### config.mk
export PLATFORM = asap7
export DESIGN_NAME = x_buffer_ctrl
export DESIGN_NICKNAME = d
export VERILOG_FILES = /design/src/rtl/x_buffer_ctrl.sv
export SDC_FILE = /design/constraint.sdc
export NUM_CORES = 1
export LEC_CHECK = 0
export ABC_AREA = 1
export BUFFER_PORTS_ARGS = -buffer_cell BUFx2_ASAP7_75t_R
export CORE_ASPECT_RATIO = 1.5
export CORE_UTILIZATION = 50
export CORNER = TC
export DETAILED_ROUTE_END_ITERATION = 16
export PLACE_DENSITY = 0.72
export SYNTH_ARGS = -nofsm -noshare
export SYNTH_HDL_FRONTEND = slang
export SYNTH_SLANG_ARGS = --single-unit
### constraint.sdc
# times in ps, capacitances in fF
create_clock -name clk -period 406 [get_ports clk]
set_clock_uncertainty 5 [all_clocks]
set_input_delay 20.3 -clock clk [delete_from_list [all_inputs] [get_ports clk]]
set_output_delay 20.3 -clock clk [all_outputs]
set_load 2 [all_outputs]
### src/rtl/x_buffer_ctrl.sv
// x_buffer_ctrl: sequencer for the X operand buffer (load a tile, rotate it, step col/row).
// Optional feature: define XBUF_CTRL_STALL_EN to add the mac_stall input.
module x_buffer_ctrl #(
    parameter int NUM_COLS     = 4,
    parameter int NUM_ROWS     = 4,
    parameter int SHIFT_CYCLES = 8
) (
    input  logic       clk,
    input  logic       rst,
    input  logic       start,
    input  logic       in_valid,
    output logic       in_ready,
    input  logic       load_done,
`ifdef XBUF_CTRL_STALL_EN
    input  logic       mac_stall,
`endif
    output logic       load_en,
    output logic       valid_input,
    output logic       X_shift,
    output logic [2:0] col_counter,
    output logic [3:0] row_counter,
    output logic       mac_en,
    output logic       busy,
    output logic       done
);

    // Counter widths are fixed by the port list; reject parameters that overflow them.
    if (NUM_COLS < 1 || NUM_COLS > 8) begin : g_bad_cols
        $error("x_buffer_ctrl: NUM_COLS must be 1..8");
    end
    if (NUM_ROWS < 1 || NUM_ROWS > 16) begin : g_bad_rows
        $error("x_buffer_ctrl: NUM_ROWS must be 1..16");
    end
    if (SHIFT_CYCLES < 2 || SHIFT_CYCLES > 255) begin : g_bad_shift
        $error("x_buffer_ctrl: SHIFT_CYCLES must be 2..255");
    end

    localparam logic [2:0] COL_LAST   = 3'(NUM_COLS - 1);
    localparam logic [3:0] ROW_LAST   = 4'(NUM_ROWS - 1);
    localparam logic [7:0] SHIFT_LAST = 8'(SHIFT_CYCLES - 1);

    typedef enum logic [2:0] {
        IDLE,
        LOAD,
        SHIFT,
        NEXT,
        DONE
    } state_t;

    state_t     state;
    logic [7:0] shift_cnt;
    logic       shift_q;
    logic       stall;

`ifdef XBUF_CTRL_STALL_EN
    assign stall = mac_stall;
`else
    assign stall = 1'b0;
`endif

    // Main sequencer: state, tile counters and registered Moore outputs.
    always_ff @(posedge clk or posedge rst) begin
        if (rst) begin
            state       <= IDLE;
            shift_cnt   <= '0;
            col_counter <= '0;
            row_counter <= '0;
            load_en     <= 1'b0;
            shift_q     <= 1'b0;
            busy        <= 1'b0;
            done        <= 1'b0;
        end else begin
            load_en <= 1'b0;
            shift_q <= 1'b0;
            done    <= 1'b0;
            case (state)
                IDLE: begin
                    if (start) begin
                        state       <= LOAD;
                        col_counter <= '0;
                        row_counter <= '0;
                        load_en     <= 1'b1;
                        busy        <= 1'b1;
                    end
                end
                LOAD: begin
                    if (load_done) begin
                        state     <= SHIFT;
                        shift_cnt <= '0;
                        shift_q   <= 1'b1;
                    end else begin
                        load_en <= 1'b1;
                    end
                end
                SHIFT: begin
                    shift_q <= 1'b1;
                    if (!stall) begin
                        if (shift_cnt == SHIFT_LAST) begin
                            state   <= NEXT;
                            shift_q <= 1'b0;
                        end else begin
                            shift_cnt <= shift_cnt + 8'd1;
                        end
                    end
                end
                NEXT: begin
                    if (col_counter != COL_LAST) begin
                        col_counter <= col_counter + 3'd1;
                        state       <= LOAD;
                        load_en     <= 1'b1;
                    end else if (row_counter != ROW_LAST) begin
                        col_counter <= '0;
                        row_counter <= row_counter + 4'd1;
                        state       <= LOAD;
                        load_en     <= 1'b1;
                    end else begin
                        state <= DONE;
                        done  <= 1'b1;
                    end
                end
                DONE: begin
                    state <= IDLE;
                    busy  <= 1'b0;
                end
                default: begin
                    state <= IDLE;
                    busy  <= 1'b0;
                end
            endcase
        end
    end

    // A stalled MAC array freezes rotation in the same cycle.
    assign X_shift = shift_q & ~stall;
    assign mac_en  = shift_q & ~stall;

    // Stop accepting words as soon as the buffer reports the tile complete.
    assign in_ready    = load_en & ~load_done;
    assign valid_input = in_valid & in_ready;

endmodule

==> Word level (Yosys, flattened, before mapping) <==
Cells that the tools add are included.
{ "totals": {"regBits": 22, "input_bits": 5, "wordCells": 67} }
{ "op_classes": {"add_sub_neg": 3, "eq_ne": 13, "mux": 30, "n_bitwise": 4, "reduce_logical": 9} }
{ "ops": {"columns": ["op", "count"], "rows": [
  ["$mux W3", 8],
  ["$mux W8", 2],
  ["$pmux W8 S2", 1],
  ["$mux W4", 3],
  ["$ne A2 B2 Y1 const B", 6],
  ["$pmux W3 S4", 1],
  ["$mux W1", 10],
  ["$reduce_and A3 Y1", 3],
  ["$add A8 B1 Y8 const B", 1],
  ["$eq A8 B3 Y1 const B", 1],
  ["$pmux W4 S2", 1],
  ["$eq A3 B2 Y1 const B", 2],
  ["$pmux W3 S2", 1],
  ["$add A4 B1 Y4 const B", 1],
  ["$ne A4 B2 Y1 const B", 1],
  ["$pmux W1 S2", 2],
  ["$reduce_and A4 Y1", 1],
  ["$reduce_bool A2 Y1", 2],
  ["$add A3 B1 Y3 const B", 1],
  ["$eq A3 B1 Y1 const B", 1],
  ["$logic_not A3 Y1", 1],
  ["$ne A3 B2 Y1 const B", 1],
  ["$ne A3 B3 Y1 const B", 1],
  ["$pmux W1 S3", 1],
  ["4 further kinds", 6]
]} }

==> Logic depth before layout (Yosys ltp) <==
Gate-level depths: netlist (run 1).
{ "depth": {"ltp_word": 4, "mapped_depth": 8, "mapped_depth_nobuf": 8} }

==> Worst setup path after synthesis (run 1) <==
Ideal clock, no wire load.
{ "synth_timing": {"path_type": "register -> register", "start": "register state[2]", "end": "register shift_cnt[3]", "setup_time_ps": 22.0, "arrival_time_ps": 215.9, "slack_ps": 163.0, "stages_incl_launch_ff": 8, "n_path_buf": 0, "synth_period_minus_slack_ps": 243.0, "cell_sequence": "DFFASRHQNx1 > INVx2 > NOR2x2 > NAND2x2 > INVx1 > OAI21x1 > NAND2x1 > NAND2x2"} }
{ "synth_between": {"elab_chain_len": 3} }
{ "synth_lines": {"columns": ["item", "line", "rtl"], "rows": [
  ["start, declared", "50", "state_t state;"],
  ["start signal, assigned", "64", "state <= IDLE;"],
  ["start signal, assigned", "79", "state <= LOAD;"],
  ["start signal, assigned", "88", "state <= SHIFT;"],
  ["$eq A3 B2 Y1 or $eq A3 B1 Y1 (tied branches)", "76", "case (state)"],
  ["$ne A2 B2 Y1 (no line) or $reduce_bool A2 Y1 (tied branches)", null, null],
  ["$reduce_and A3 Y1 (no line)", null, null],
  ["end signal, assigned", "102", "shift_cnt <= shift_cnt + 8'd1;"],
  ["end, declared", "51", "logic [7:0] shift_cnt;"]
]} }
Several ways; a longest one is shown, not always the timed one.
A chain may end at the register's enable or synchronous reset.

==> Final worst setup path (run 1) <==
{ "layout_timing": {"start": "register state[2]", "end": "register row_counter[2]"} }
{ "layout_between": {"elab_chain_len": 3} }
{ "layout_lines": {"columns": ["item", "line", "rtl"], "rows": [
  ["$eq A3 B2 Y1 or $logic_not A3 Y1 (tied branches)", "76", null],
  ["$ne A2 B2 Y1 (no line) or $reduce_bool A2 Y1 (tied branches)", null, null],
  ["$reduce_and A4 Y1 (no line)", null, null],
  ["end signal, assigned", "113", "row_counter <= row_counter + 4'd1;"],
  ["end, declared", "21", "output logic [3:0] row_counter,"]
]} }
Several ways; a longest one is shown, not always the timed one.

==> results of run 1 <==
## worst max-delay path, stage by stage (launching register included)
cell and delay [ps]:
DFFASRHQNx1 89, INVx2 19, NOR2x2 21, NAND2x2 20, INVx3 18, NAND2x2 16, OAI21x1 30, NAND2x1 16
NAND2x1 15
## how the worst max path moves through the flow
stage                     startpoint              to  slack, ps  cells after the start
final                       state[2]  row_counter[2]        138                      8
after global routing        state[2]  row_counter[2]        130                      8
after CTS                   state[2]  row_counter[2]        139                      8
after detailed placement    state[2]  row_counter[1]        140                      8
after global placement      state[2]  row_counter[2]        149                      8
after floorplan             state[2]    shift_cnt[3]        163                      7
## registers in the layout, summed over array words and instances (netlist names)
name         cells
col_counter      3
shift_q          1
load_en          1
done             1
shift_cnt        8
state            3
row_counter      4
busy             1
## per-stage QoR
step | instances | worst slack (ps) | cell area [sq um]
2_1_floorplan | 179 | 163 | 21.8
3_3_place_gp | 254 | 149 | 24.7
3_5_place_dp | 254 | 140 | 24.7
4_1_cts | 259 | 139 | 25.2
5_1_grt | 259 | 130 | 25.2
6_report | 259 | 138 | 25.2
## metal layers
| layer | up-vias | track usage [%] | part of all wire, % |
|---|---|---|---|
| M5 | 0 | 2.40 | 3.8 |
| M3 | 50 | 15.8 | 60 |
| M1 | 548 | - | - |
| M7 | - | 0 | 0 |
| M6 | 0 | 0 | 0 |
| M4 | 14 | 1.49 | 5.3 |
| M2 | 733 | 11.2 | 30 |
## power by group
group | internal [W] | total (W) | switching, W
Combinational | 0.0000485 | 0.000135 | 0.0000865
Sequential | 0.0000682 | 0.0000861 | 0.0000179
Clock | 0.0000159 | 0.0000349 | 0.0000190
Total | 0.000133 | 0.000256 | 0.000123
## logic make-up after synthesis
kind of cell              Yosys count  synth area share (%)
xor gates and xnor gates            2                  1.54
DFF                                22                  40.0
and+or+nand+nor                    69                  33.9
buffers and inverters              32                  7.69
AOI/OAI and AO/OA                  32                  16.7
other                               1                 0.210
## cells in the final DEF, fill, tap and decap left out, types with 6 or more instances in the layout
cell and count:
NOR2x1 17, NAND2x2 6, TIEHIx1 22, INVx1 24, NAND2x1 26, AO21x1 8
DFFASRHQNx1 22, BUFx2 22, OAI21x1 14, AOI21x1 8
## cell type report
cell class / instances / area [sq um]
clock buffer: 4 / 0.394
fill: 238 / 15.8
inverter: 31 / 1.53
multi-input combinational: 103 / 10.9
sequential: 22 / 8.34
tap: 58 / 1.69
tie: 22 / 0.962
timing repair buffer: 19 / 1.39
==> impl_metrics.ini, run 1 <==
[detailed_routing]
drt-pass1-iter-count = 2
drt-wirelength-per-cell_um = 1.31
m3_wirelength_um = 205
dr.first_iter.drc_count = 21
antenna_violating_nets_post_route = 0
detail_route.drc_violations = 0
vias = 1345
detailroute.wirelength.m4_um = 18
routed_via_density = 5.19
route.layer.m2.wl_um = 102
routed_wirelength_um = 340

[die]
floorplan.core_area_sq_um = 41.0
die_ht_um = 9.91
placement_rows = 29
floorplan.initialDensity_pct = 50.9
die_width_um = 7.27
die_area_sq_um = 72.1
top_level_ports = 19

[grt]
gr-usage-all-layers_pct = 6.50
grt_start_max_net_pins = 23
grt.overflow.total = 0
first_global_vias = 1466
grt_pass1_wl_um = 603

[critical_path]
critical_path.startpoint_type = flop
reg2regPathDepth = 8
critical_path_required_ps = 432
setup.worst_path.class = flop to flop
timing.rr.end = row_counter[2]
crit-reg2reg-launch = state[2]
critical_path.max_fanout = 4
timing.critical_path.arrival_ps = 293
reg2reg_slack_ps = 138
worstSetupEndpointType = flop

[sta]
finalWorstPathRequiredPeriod_ps = 268
hold_viol = 0
holdWs_ps = 6.49
finalSetupViolCount = 0
tightest_slew_ps = 184
slew-limit-headroom_pct = 42.5
finalSetupTns_ps = 0
maxSlewViolCount = 0
unrepaired_setup_endpoints_after_global_routing = false
post-route-period-util_pct = 65.9
max_freq_mhz = 3740

[cells_and_area]
n_antenna_cell = 0
synthToLayoutAreaGrowth_pct = 20.7
finish.utilization_pct = 61.4
finish.net_count = 207
drive_gt1_share_pct = 24.9

[logic_synthesis]
synthesis.instances = 158
yosys_warnings = 1
synth.avg_cell_area_sq_um = 0.132
synth_common_cells = 26 x NAND2x1, 24 x INVx1, 22 x DFFASRHQNx1
synth.distinct_cells = 25
post_synth_instance_area_sq_um = 20.9
synthMostInstantiatedCell = NAND2x1
ys.flop_type = DFFASRHQNx1
yosysSeqAreaShare_pct = 40.0
yosys.area.top_type_share_pct = 40.0
synth_seq_cells = 22
yosys.area.top_type = DFFASRHQNx1
dominant_cells_by_area_after_synthesis = DFFASRHQNx1 40%, NAND2x1 11%, OAI21x1 7.8%, NOR2x1 7.1%, INVx1 5.0%
synthArstFlopShare_pct = 100

[power_and_ir_drop]
vdd_drop_max_mv = 3.83
leakage_nw = 16.9
power.total_w = 0.000256
power-per-cell-area_nw_per_um2 = 10200

[clock_network]
cts-buffers-inserted = 3
clk_latency_worst_skew_pair_ps = 48
cts_tree = done
cts.clk_slew.worst_paths_ps = 38
clock_sink_count = 22
ctsResizeCount = 0
cts_root_buf = BUFx2
cts_setup_buffers = 0
hold_buffers_post_cts = 1
clk_path_buf_depth = 2
htree_levels = 1

[hold_path]
timing.hold.worst.class = input pin to async pin

[job]
max_cap_viol_count = 0

[place]
dp_hpwl_um = 294
number_of_i_o_port_buffers = 18
gp_congestion = 0.519

[outcome]
run_status = completed
Power figures use the tool's default switching activity.
==> run 2: changes to the inputs <==
- ABC_AREA: 1 -> 0
- clock period: 406 -> 250 ps (I/O delays scaled with it)
==> run 2 against run 1 <==
Against the previous run: count of clock-buffer cells in the layout fell by 1; global-route usage increased by 0.82 points; combinational power increased by 57%; critical endpoint is now shift_cnt[3].
==> impl_metrics.ini, run 2 <==
[outcome]
run_status = completed

[critical_path]
setup.worst_path.class = flop to flop
timing.rr.end = shift_cnt[3]
worstSetupEndpointType = flop
timing.critical_path.arrival_ps = 269
critical_path.startpoint_type = flop
reg2reg_slack_ps = 7
critical_path.max_fanout = 6
crit-reg2reg-launch = shift_cnt[1]
reg2regPathDepth = 4
critical_path_required_ps = 276

[power_and_ir_drop]
share_clk_of_total_power_pct = 10.8
internal_power_w = 0.000220
vdd_drop_max_mv = 4.97
sw_frac_of_total_pct = 44.1
leakage_nw = 17.9
p_sw_w = 0.000174
part_of_the_power_in_registers_pct = 35.3
power-per-cell-area_nw_per_um2 = 16200
combinational_cell_fraction_of_total_power_pct = 53.9

[sta]
unrepaired_setup_endpoints_after_global_routing = false
finalWorstPathRequiredPeriod_ps = 243
finalSetupTns_ps = 0
maxSlewViolCount = 0
max_freq_mhz = 4110
finalSetupViolCount = 0
post-route-period-util_pct = 97.4
layout_setup_ws_ps = 6.51
slew-limit-headroom_pct = 42.4
tightest_slew_ps = 184
hold_viol = 0

[place]
post_dp_cell_area_sq_um = 23.8
number_of_i_o_port_buffers = 18
dp_hpwl_um = 301
dp_slack_ps = 11.1
gp_congestion = 0.509

[cells_and_area]
fillers = 230
finish.net_count = 203
flip_flop_count_of_the_largest_register_after_layout = 8
layout_common_cells = 24 x INVx1, 23 x BUFx2, 22 x DFFASRHQNx1, 22 x TIEHIx1
final_common_cell = INVx1
area_of_the_multi_input_gates_sq_um = 9.40
regMostFlops = shift_cnt
area.sequential_sq_um = 8.34
largestRegisters = shift_cnt (8), row_counter (4)
finish.utilization_pct = 64.1
drive_gt1_share_pct = 32.7
design_area_sq_um = 24.3
n_antenna_cell = 0
synthToLayoutAreaGrowth_pct = 24.7

[logic_synthesis]
synthMostInstantiatedCell = INVx1
yosys.area.top_type = DFFASRHQNx1
synth.avg_cell_area_sq_um = 0.136
post_synth_instance_area_sq_um = 19.5
yosys.area.top_type_share_pct = 42.7
dominant_cells_by_area_after_synthesis = DFFASRHQNx1 43%, INVx1 5.4%, AO21x1 4.9%, AND2x2 4.5%, AND3x1 3.6%
synthesis.instances = 144
synth.distinct_cells = 32
yosysSeqAreaShare_pct = 42.7
yosys_warnings = 1
synthArstFlopShare_pct = 100
synth_common_cells = 24 x INVx1, 22 x DFFASRHQNx1, 11 x AO21x1
ys.flop_type = DFFASRHQNx1
synth_seq_cells = 22

[die]
die_ht_um = 9.65
floorplan.initialDensity_pct = 51.4
floorplan.core_area_sq_um = 38.0
placement_rows = 28
die_width_um = 7.10
top_level_ports = 19
die_area_sq_um = 68.5

[detailed_routing]
m3_wirelength_um = 232
dr.first_iter.drc_count = 27
drt-pass1-iter-count = 3
drt-wirelength-per-cell_um = 1.50
detailroute.wirelength.m4_um = 16
route.layer.m2.wl_um = 115
vias = 1435
routed_wirelength_um = 379
routed_via_density = 5.69
antenna_violating_nets_post_route = 0
detail_route.drc_violations = 0

[grt]
grt.overflow.total = 0
grt_pass1_wl_um = 633
grt_start_max_net_pins = 23
gr-usage-all-layers_pct = 7.31
first_global_vias = 1467

[clock_network]
clk_latency_worst_skew_pair_ps = 47
cts-buffers-inserted = 3
ctsResizeCount = 0
cts_tree = done
cts.clk_slew.worst_paths_ps = 35
htree_levels = 1
clock_sink_count = 22
cts_root_buf = BUFx2
clk_path_buf_depth = 2

[hold_path]
timing.hold.worst.class = input pin to async pin

[job]
max_cap_viol_count = 0
-- run 2: cell count changes after synthesis, sizes merged, moves of 5 or more --
cell	before	now
NAND2	32	7
AND3	3	8
NOR2	20	8
OR3	2	8
AOI21	8	1
AND2	5	10
OAI21	14	4
-- run 2: worst max path at each step --
stage,depth (start not counted),to,from
floorplan,4,col_counter[1],row_counter[0]
global placement,4,row_counter[2],col_counter[1]
detailed placement,4,shift_cnt[3],shift_cnt[1]
CTS,4,shift_cnt[3],shift_cnt[1]
global route,4,shift_cnt[3],shift_cnt[1]
finish,4,shift_cnt[3],shift_cnt[1]
-- run 2: kinds of logic after synthesis --
family          Yosys count  synth area share (%)
compound gates           32                  18.7
flops                    22                  42.7
simple gates             58                  29.4
other cells               1                 0.224
buf+inv                  31                  8.89
-- run 2: area by class of cell --
cell class,instances,share of cell area [%]
clock buffer,3,0.898
inverter,27,5.03
multi-input combinational,90,38.6
sequential,22,34.3
tap,56,6.71
tie,22,3.95
timing repair buffer,32,10.5
-- run 2: through the flow --
stage	power, W	hold WS [ps]	std cells
final	0.000394	0.624	252
after detailed placement	0.000347	43.1	246
after CTS	0.000390	0.540	251
after global placement	0.000343	43.1	246
after global routing	0.000409	1.35	252
after floorplan	0.000302	16.3	165
-- run 2: worst max-delay path, cell delays in order (launching register included) --
cell and delay (ps):
DFFASRHQNx1 83, NOR3x1 36, NAND3x1 38, AND2x2 34, AO221x1 29
-- run 2: power groups by stage --
| stage | registers, W | clock network, W | logic, W |
|---|---|---|---|
| 2_1_floorplan | 0.000137 | 0 | 0.000165 |
| 3_3_place_gp | 0.000142 | 0 | 0.000201 |
| 3_5_place_dp | 0.000143 | 0 | 0.000203 |
| 4_1_cts | 0.000141 | 0.0000437 | 0.000205 |
| 5_1_grt | 0.000141 | 0.0000462 | 0.000222 |
| 6_report | 0.000139 | 0.0000426 | 0.000212 |
-- run 2: layer usage --
layer | GRT usage, % | part of all wire (%) | vias to the layer above
M1 | - | - | 576
M2 | 12.1 | 30 | 787
M3 | 18.5 | 61 | 52
M4 | 1.41 | 4.2 | 20
M5 | 2.82 | 4.0 | 0
M6 | 0 | 0 | 0
M7 | 0 | 0 | -
-- run 2: timing repair --
item / CTS / global route
hold endpoints to repair: 3 / 0
setup endpoints to repair: 0 / 2
setup buffers: 0 / 1
hold buffers: 2 / 0
==> run 3: changes to the inputs <==
- CORE_UTILIZATION: 50 -> 45
- CTS_BUF_LIST: unset -> BUFx8_ASAP7_75t_R
- PLACE_DENSITY: 0.72 -> 0.66
==> run 3 against run 2 <==
Against the previous run: critical path depth did not move; hold slack better by 4.7 ps; highest routed layer unchanged; combinational power fell by 5%; final cell count did not move; critical endpoint is now row_counter[1]; non-clock buffer count is 2 lower.
==> impl_metrics.ini, run 3 (synthesized netlist as in run 2, its figures left out) <==
[critical_path]
timing.critical_path.arrival_ps = 264
critPathLaunch = state[0]
cell_by_cell_trace_of_the_critical_path = INVx2 > AND5x2 > AO21x1 > AO221x1
max_stage_delay_ps = 88
cpMaxStageDelayCell = DFFASRHQNx1
crit-reg2reg-launch = state[0]
path_delay_family = flip-flops
critical_path.max_fanout = 7
critical_path.startpoint_type = flop
setup.worst_path.class = flop to flop
worstPathBufferInverterCount = 1
critical_path_required_ps = 274
worstSetupEndpointType = flop

[detailed_routing]
vias = 1445
routed_wirelength_um = 381
antenna_violating_nets_post_route = 0
drt-pass1-iter-count = 2
drt-wirelength-per-cell_um = 1.51
routed_via_density = 5.73
dr.first_iter.drc_count = 28
detail_route.drc_violations = 0

[cells_and_area]
fillers = 246
synthToLayoutAreaGrowth_pct = 25.5
flip_flop_count_of_the_largest_register_after_layout = 8
layout_common_cells = 24 x INVx1, 22 x DFFASRHQNx1, 22 x TIEHIx1
post_layout_nonfiller_instances = 252
finish.utilization_pct = 58.5
largestRegisters = shift_cnt (8), row_counter (4)
regMostFlops = shift_cnt
drive_gt1_share_pct = 32.0
n_antenna_cell = 0
final_common_cell = INVx1
finish.net_count = 201

[sta]
maxSlewViolCount = 0
finalWorstPathRequiredPeriod_ps = 240
unrepaired_setup_endpoints_after_global_routing = false
max_freq_mhz = 4170
hold_viol = 0
post-route-period-util_pct = 96.0
finalSetupTns_ps = 0
tightest_slew_ps = 185
slew-limit-headroom_pct = 42.0
finalSetupViolCount = 0

[grt]
grt_pass1_wl_um = 630
first_global_vias = 1453
gr-usage-all-layers_pct = 6.81
grt_start_max_net_pins = 23
grt.overflow.total = 0

[clock_network]
htree_levels = 1
ctsResizeCount = 0
cts_tree = done
clock_sink_count = 22
clk_latency_worst_skew_pair_ps = 45
cts.clk_slew.worst_paths_ps = 16
cts-buffers-inserted = 3
clk_path_buf_depth = 2
cts_root_buf = BUFx8

[place]
gp_congestion = 0.518
placed_cells_incl_taps = 248
number_of_i_o_port_buffers = 18
dp_hpwl_um = 304

[power_and_ir_drop]
power.total_w = 0.000418
vdd_drop_max_mv = 7.44
power-per-cell-area_nw_per_um2 = 17100
leakage_nw = 18.1

[die]
die_width_um = 7.38
placement_rows = 29
floorplan.initialDensity_pct = 46.6
top_level_ports = 19
floorplan.core_area_sq_um = 41.9
die_ht_um = 10.1
die_area_sq_um = 74.3

[outcome]
run_status = completed

[hold_path]
timing.hold.worst.class = input pin to async pin

[job]
max_cap_viol_count = 0
[run 3: final timing paths]
kind                                        to  slack (ps)  cells past startpoint
worst min-delay path            row_counter[2]           5                      2
worst min register to register            busy          68                      2
min in group clk                          busy           6                      3
max in group asynchronous         shift_cnt[0]         203                      2
worst max register to register  row_counter[1]          10                      4
worst max-delay path            row_counter[1]          10                      4
[run 3: per-layer routing]
metal	global-route usage (%)	wire [um]	up-vias
M7	0	0	-
M6	0	0	0
M5	2.70	16	0
M4	1.35	19	18
M3	16.1	226	60
M2	12.4	117	795
M1	-	-	572
[run 3: cell type report]
type | instances | area [sq um] | share of cell area [%]
clock buffers | 3 | 0.525 | 2.14
repair buffers | 30 | 2.35 | 9.58
tie cells | 22 | 0.962 | 3.93
well taps | 58 | 1.69 | 6.90
multi-input cells | 90 | 9.40 | 38.4
inverters | 27 | 1.22 | 5.00
flip-flops and latches | 22 | 8.34 | 34.0
[run 3: worst register-to-register path: stages (launching register included)]
cell and delay (ps):
DFFASRHQNx1 88, INVx2 28, AND5x2 42, AO21x1 32, AO221x1 29
[run 3: through the flow]
step / setup WS (ps) / hold slack [ps] / instance area, sq um
detailed placement: 9.73 / 45.0 / 23.9
finish: 10.0 / 5.35 / 24.5
CTS: 12.3 / 6.34 / 24.5
floorplan: 23.1 / 16.3 / 20.4
global placement: 12.1 / 44.7 / 23.9
global route: 4.49 / 6.22 / 24.5
[run 3: power breakdown]
part	total (W)	internal, W	switching [W]
registers	0.000143	0.000110	0.0000333
clock network	0.0000725	0.0000410	0.0000315
logic	0.000202	0.0000940	0.000108
[run 3: what timing repair did]
item | CTS | global route
hold buffers | 1 | 0
endpoints found under the hold margin | 2 | 0
setup buffers | 0 | 0
